[config.mk]
export PLATFORM = asap7
export DESIGN_NAME = multiport_gpr_file
export DESIGN_NICKNAME = d
export VERILOG_FILES = /design/src/rtl/multiport_gpr_file.sv
export SDC_FILE = /design/constraint.sdc
export NUM_CORES = 2
export LEC_CHECK = 0
export BUFFER_PORTS_ARGS = -buffer_cell BUFx4_ASAP7_75t_R
export CAP_MARGIN = 5
export CORE_MARGIN = 3
export CORE_UTILIZATION = 45
export CORNER = BC
export CTS_BUF_LIST = BUFx4_ASAP7_75t_R BUFx8_ASAP7_75t_R
export DETAILED_ROUTE_END_ITERATION = 7
export SLEW_MARGIN = 20
export SYNTH_ARGS = -nofsm -noshare
export SYNTH_HDL_FRONTEND = slang
export SYNTH_SLANG_ARGS = --single-unit
[constraint.sdc]
# times in ps, capacitances in fF
create_clock -name clock -period 450 [get_ports clock]
set_input_delay 22.5 -clock clock [delete_from_list [all_inputs] [get_ports clock]]
set_output_delay 22.5 -clock clock [all_outputs]
set_load 2 [all_outputs]
[src/rtl/multiport_gpr_file.sv]
// multiport_gpr_file: two-write, multi-read register file with zero register,
// write-to-read bypass and a pending-write scoreboard.
module multiport_gpr_file #(
    parameter int DATA_WIDTH = 32,
    parameter int ADDR_WIDTH = 5,
    parameter int READ_PORTS = 2
) (
    input  logic                             clock,
    input  logic                             reset,
    input  logic [1:0]                       wr_en,
    input  logic [2*ADDR_WIDTH-1:0]          wr_addr,
    input  logic [2*DATA_WIDTH-1:0]          wr_data,
    input  logic [READ_PORTS-1:0]            rd_en,
    input  logic [READ_PORTS*ADDR_WIDTH-1:0] rd_addr,
    output logic [READ_PORTS*DATA_WIDTH-1:0] rd_data,
    output logic [READ_PORTS-1:0]            rd_busy,
    input  logic                             rsv_en,
    input  logic [ADDR_WIDTH-1:0]            rsv_addr,
    output logic [2**ADDR_WIDTH-1:0]         busy_vec
);
    localparam int NREG = 2**ADDR_WIDTH;

    logic [DATA_WIDTH-1:0] regs [NREG];
    logic [NREG-1:0]       busy, busy_next;
    logic [ADDR_WIDTH-1:0] wa0, wa1;
    logic [DATA_WIDTH-1:0] wd0, wd1;
    logic                  w0, w1;
    logic [DATA_WIDTH-1:0] rd_q [READ_PORTS];
    logic [READ_PORTS-1:0] rd_busy_q;

    assign wa0 = wr_addr[0 +: ADDR_WIDTH];
    assign wa1 = wr_addr[ADDR_WIDTH +: ADDR_WIDTH];
    assign wd0 = wr_data[0 +: DATA_WIDTH];
    assign wd1 = wr_data[DATA_WIDTH +: DATA_WIDTH];
    // address 0 is hardwired, so writes to it are dropped before anything else sees them
    assign w0  = wr_en[0] && wa0 != '0;
    assign w1  = wr_en[1] && wa1 != '0;

    // clears from writes first, then reservation set so a same-cycle reserve wins
    always_comb begin
        busy_next = busy;
        if (w0) busy_next[wa0] = 1'b0;
        if (w1) busy_next[wa1] = 1'b0;
        if (rsv_en && rsv_addr != '0) busy_next[rsv_addr] = 1'b1;
        busy_next[0] = 1'b0;
    end

    // port 1 is assigned last so it takes priority on an address collision
    always_ff @(posedge clock) begin
        if (reset) begin
            for (int i = 0; i < NREG; i++) regs[i] <= '0;
            busy <= '0;
        end else begin
            if (w0) regs[wa0] <= wd0;
            if (w1) regs[wa1] <= wd1;
            busy <= busy_next;
        end
    end

    always_ff @(posedge clock) begin
        for (int r = 0; r < READ_PORTS; r++) begin
            if (reset || !rd_en[r]) begin
                rd_q[r]      <= '0;
                rd_busy_q[r] <= 1'b0;
            end else begin
                rd_q[r] <= (w1 && wa1 == rd_addr[r*ADDR_WIDTH +: ADDR_WIDTH]) ? wd1 :
                           (w0 && wa0 == rd_addr[r*ADDR_WIDTH +: ADDR_WIDTH]) ? wd0 :
                           regs[rd_addr[r*ADDR_WIDTH +: ADDR_WIDTH]];
                rd_busy_q[r] <= busy_next[rd_addr[r*ADDR_WIDTH +: ADDR_WIDTH]];
            end
        end
    end

    for (genvar g = 0; g < READ_PORTS; g++) begin : g_rd
        assign rd_data[g*DATA_WIDTH +: DATA_WIDTH] = rd_q[g];
    end

    assign rd_busy  = rd_busy_q;
    assign busy_vec = busy;
endmodule

### Word level (Yosys, flattened, before mapping)

Memory sizes are Yosys's and may differ from the RTL's.
Index checks and enable logic that the tools add are counted.
W data, S select, Z words.

| cells by class | value |
|---|---|
| equality and inequality tests | 4 |
| bitwise operators | 7 |
| reduce and logical (&&, ||, !) cells | 19 |
| mux-type cells | 39 |
| magnitude comparators | 8 |

Operator list:

| cell | number |
|---|---|
| $mux W32 | 11 |
| $and A32 B32 Y32 | 2 |
| $not A32 Y32 | 2 |
| $reduce_or A32 Y1 | 2 |
| $or A32 B32 Y32 | 1 |
| $lt A5 B6 Y1 const B | 5 |
| $mux W1 | 21 |
| $eq A5 B5 Y1 | 4 |
| $demux W1 S5 | 3 |
| $ge A5 B1 Y1 const B | 3 |
| $reduce_bool A5 Y1 | 3 |
| $bmux W1 S5 | 2 |
| $logic_and A1 B1 Y1 | 10 |
| $mux W5 | 2 |
| $logic_not A1 Y1 | 2 |
| $logic_or A1 B1 Y1 | 2 |
| $or A1 B1 Y1 | 2 |

| word-level totals | value |
|---|---|
| memory bits (writable) | 1088 |
| memories kept | 2 |
| bits in registers | 34 |
| logic and storage cells | 83 |
| output and inout port bits | 98 |
| input bits | 96 |

Memory list:

| memory | depth | width | rd ports | clocked after memory_dff | wr ports | line | source |
|---|---|---|---|---|---|---|---|
| regs | 32 | 32 | 2 | 0 | 32 | 23 | `logic [DATA_WIDTH-1:0] regs [NREG];` |
| rd_q | 2 | 32 | 2 | 0 | 2 | 28 | `logic [DATA_WIDTH-1:0] rd_q [READ_PORTS];` |

### Longest topological paths before layout

| depth | value |
|---|---|
| depth after elaboration | 13 |
| depth in mapped cells | 11 |
| gate-level depth less buffers | 7 |

### Least setup slack after synthesis

OpenSTA, ideal clock, no wires.

| timing | value |
|---|---|
| path kind | input to register |
| start | in wr_addr[3] |
| end | mem regs[7][10] |
| setup slack | 226.5 ps |
| path buffers | 3 |
| arrival time | 208.3 ps |
| setup time | 15.2 ps |
| stages | 10 |
| data required time | 434.8 ps |
| cells stage by stage | BUFx2 INVx1 AND3x1 AND2x2 BUFx3 BUFx3 NAND2x1 OA211x2 INVx1 OA211x2 |

RTL lines:

| what | line | source |
|---|---|---|
| start, declared | 11 | `input logic [2*ADDR_WIDTH-1:0] wr_addr,` |
| end, declared | 23 |  |

==> impl_metrics.ini <==
[floorplan]
rows = 185
ioPinCount = 194
fp.dieH_um = 56.4
die_w_um = 56.4
dieArea_sq_um = 3180
design.core.area_sq_um = 2520
initial_utilization_pct = 45.5

[clocking]
clock_sinks = 1089
cts.clk_slew.worst_paths_ps = 11
cts_root_buf = BUFx8
ctsHtreeMaxLevel = 4
clk_latency_ps = 90
cts_tree = done
cts_resized = 0
cts_setup_buffers = 0
hold_buffers = 274
cts.path.max_buffers = 3
numCtsBuffers = 139

[critical_path]
r2r_end = rd_q[1][31]$_SDFF_PP0_
rr_worst_depth = 7
ff2ff_setup_slack_ps = 224
crit-reg2reg-launch = regs[29][31]$_DFFE_PP_
arrival_ps = 386
cp-end-kind = register
crit_fanout = 29
crit_type = in2reg
worstPathRequired_ps = 526
start_kind = input port

[drt]
drt-m2-wl_mm = 14.3
wl_per_cell_um = 4.67
vias_per_cell = 10.4
vias = 109000
wirelength_mm = 49.0
ant_nets = 0
routed-wl-m3_mm = 21.4
drc = 0
top_layer = M7
drtPass1Iterations = 5
wl_m4_mm = 11.2
dr.first_iter.drc_count = 3434

[pwr]
ir_drop_mv = 3.56
power_density_nw_per_um2 = 8690
p_leak_nw = 772
p_total_mw = 10.2

[synthesis]
yosys_warnings = 1
synthArstFlopShare_pct = 0
synth_cell_types = 44
seq_area_frac_synth_pct = 27.8
syn-num-nets = 10300
synth-seq-cells = 1089
synth_ff_type = DFFHQNx1
syn_area_per_cell_sq_um = 0.112
syn_area_sq_um = 1140
postSynthCellCount = 10200

[sta]
tns_ps = 0
min_period_over_period_pct = 68.9
post-route-min-period_ps = 310
skew_ps = 7.52
setup_viol = 0
rsz0062_at_grt = false
slew_viol_final = 0
worst_pin_slew_ps = 253
fmax_mhz = 3230
hold_violations = 0
max_slew_margin_pct = 20.9

[flow_run]
cap_violations = 0

[grt]
grt_max_degree = 90
grtUsageTotal_pct = 17.4
grt_overflow = 0
grt_pass1_wl_mm = 64.7
grt_pass1_vias = 87700

[min_path]
holdPathEnd = regs[12][6]$_DFFE_PP_
hold_path_depth = 6
min_from = wr_data[38]
hold_path_class = in2reg

[placed_design]
dp_hpwl_mm = 28.6
gp_congestion = 0.646
io_buffers = 192

[final_layout]
layout-drive-gt1-share_pct = 28.3
areaGrowthSynthToFinish_pct = 2.43
num_antenna_cells = 0
multi_input_area_sq_um = 691
final_nets = 9944
nFillCells = 13100
regArea_sq_um = 318

[run_status]
status = finished, final reports clean
-- worst max path at each step --
| stage | from | endpoint | slack (ps) | cells after the start |
|---|---|---|---|---|
| 2_1_floorplan | wr_addr[3] | regs[7][10]$_DFFE_PP_ | 227 | 10 |
| 3_3_place_gp | wr_addr[4] | rd_q[1][29]$_SDFF_PP0_ | 92 | 7 |
| 3_5_place_dp | rd_addr[1] | rd_q[0][3]$_SDFF_PP0_ | 90 | 9 |
| 4_1_cts | wr_addr[4] | rd_q[1][29]$_SDFF_PP0_ | 188 | 8 |
| 5_1_grt | wr_addr[4] | rd_q[1][29]$_SDFF_PP0_ | 165 | 8 |
| 6_report | wr_addr[4] | rd_q[1][29]$_SDFF_PP0_ | 140 | 8 |
-- Yosys cell counts, types with 126 or more instances --
cell,instances,area share [%]
NOR2x1,160,1.2
BUFx2,1121,7.1
OA21x2,181,1.6
AO21x1,1118,8.5
DFFHQNx1,1089,28
INVx1,931,3.6
NAND2x1,1273,9.7
AO221x1,166,2.1
AND2x2,301,2.3
OAI22x1,197,2.5
BUFx3,126,0.96
OA211x2,1183,12
OR3x1,660,5.0
AND3x1,1137,8.7
-- registers in the layout, summed over array words and instances, names as in the netlist --
signal and flops:
busy_vec 31, rd_busy 2, rd_q 64, regs 992
-- cells by family after synthesis --
group                     Yosys count  share of synthesized area (%)
other                               1                        0.00382
AOI/OAI and AO/OA                3297                           32.2
buffers and inverters            2202                           11.9
and+or+nand+nor                  3614                           27.8
xor gates and xnor gates           20                          0.282
DFF                              1089                           27.8
-- critical path: stages --
cell and delay (ps):
BUFx2 11, BUFx4 24, OR3x1 30, OA21x2 39, NAND2x1 84, BUFx3 36
AND3x1 38, OA31x2 24
-- final cells by class --
| cell class | count | area share (%) |
|---|---|---|
| inverter | 934 | 3.51 |
| timing repair buffer | 752 | 6.02 |
| clock inverter | 18 | 0.102 |
| sequential | 1089 | 27.1 |
| tie | 1 | 0.00373 |
| clock buffer | 219 | 2.95 |
| tap | 557 | 1.39 |
| multi-input combinational | 6931 | 58.9 |
-- layer usage --
layer | vias up | track usage, %
M3 | 13400 | 32.5
M5 | 157 | 3.76
M7 | - | 0.149
M4 | 1663 | 12.4
M6 | 22 | 0.189
M1 | 35100 | -
M2 | 58700 | 36.7
-- power by group --
part           total [mW]  internal [mW]  switching (mW)
Combinational        2.57           1.12            1.45
Sequential           4.18           3.97           0.215
Clock                3.44           1.96            1.48
-- cells in the final DEF (no fill, tap or decap), types with 6 or more instances in the layout --
cell type / netlist / routed
AND5x1: 7 / 7
NOR3x1: 6 / 6
OA21x2: 181 / 181
INVx1: 931 / 926
OA211x2: 1183 / 1183
XOR2x2: 10 / 10
OR5x1: 9 / 9
AND3x1: 1137 / 1136
AO222x2: 27 / 27
INVx2: 2 / 11
AOI22x1: 6 / 6
BUFx6f: 7 / 88
OAI21x1: 119 / 119
AO221x1: 166 / 165
OR4x1: 21 / 21
DFFHQNx1: 1089 / 1089
OR3x1: 660 / 655
AO32x1: 81 / 81
XNOR2x2: 9 / 9
AOI221x1: 8 / 8
BUFx2: 1121 / 274
INVx3: 1 / 12
NOR2x1: 160 / 159
OA31x2: 50 / 50
AND2x2: 301 / 299
AND4x1: 18 / 13
BUFx8: 0 / 168
OR2x2: 16 / 16
AO21x1: 1118 / 1118
NAND2x1: 1273 / 1272
BUFx4: 0 / 240
BUFx3: 126 / 196
AO22x1: 31 / 31
OA33x2: 9 / 9
AOI21x1: 112 / 112
OAI22x1: 197 / 197
-- through the flow --
stage          cell area, sq um  util, %  cells  hold WS, ps  setup slack (ps)
6_report                   1170     46.6  10500         13.0               140
5_1_grt                    1170     46.6  10500         5.62               165
4_1_cts                    1170     46.5  10500       0.0229               188
3_5_place_dp               1120     44.3   9988         35.0              89.8
3_3_place_gp               1120     44.3   9988         34.8              91.8
2_1_floorplan              1140        -  10200         34.0               227
Power figures use the tool's default switching activity.
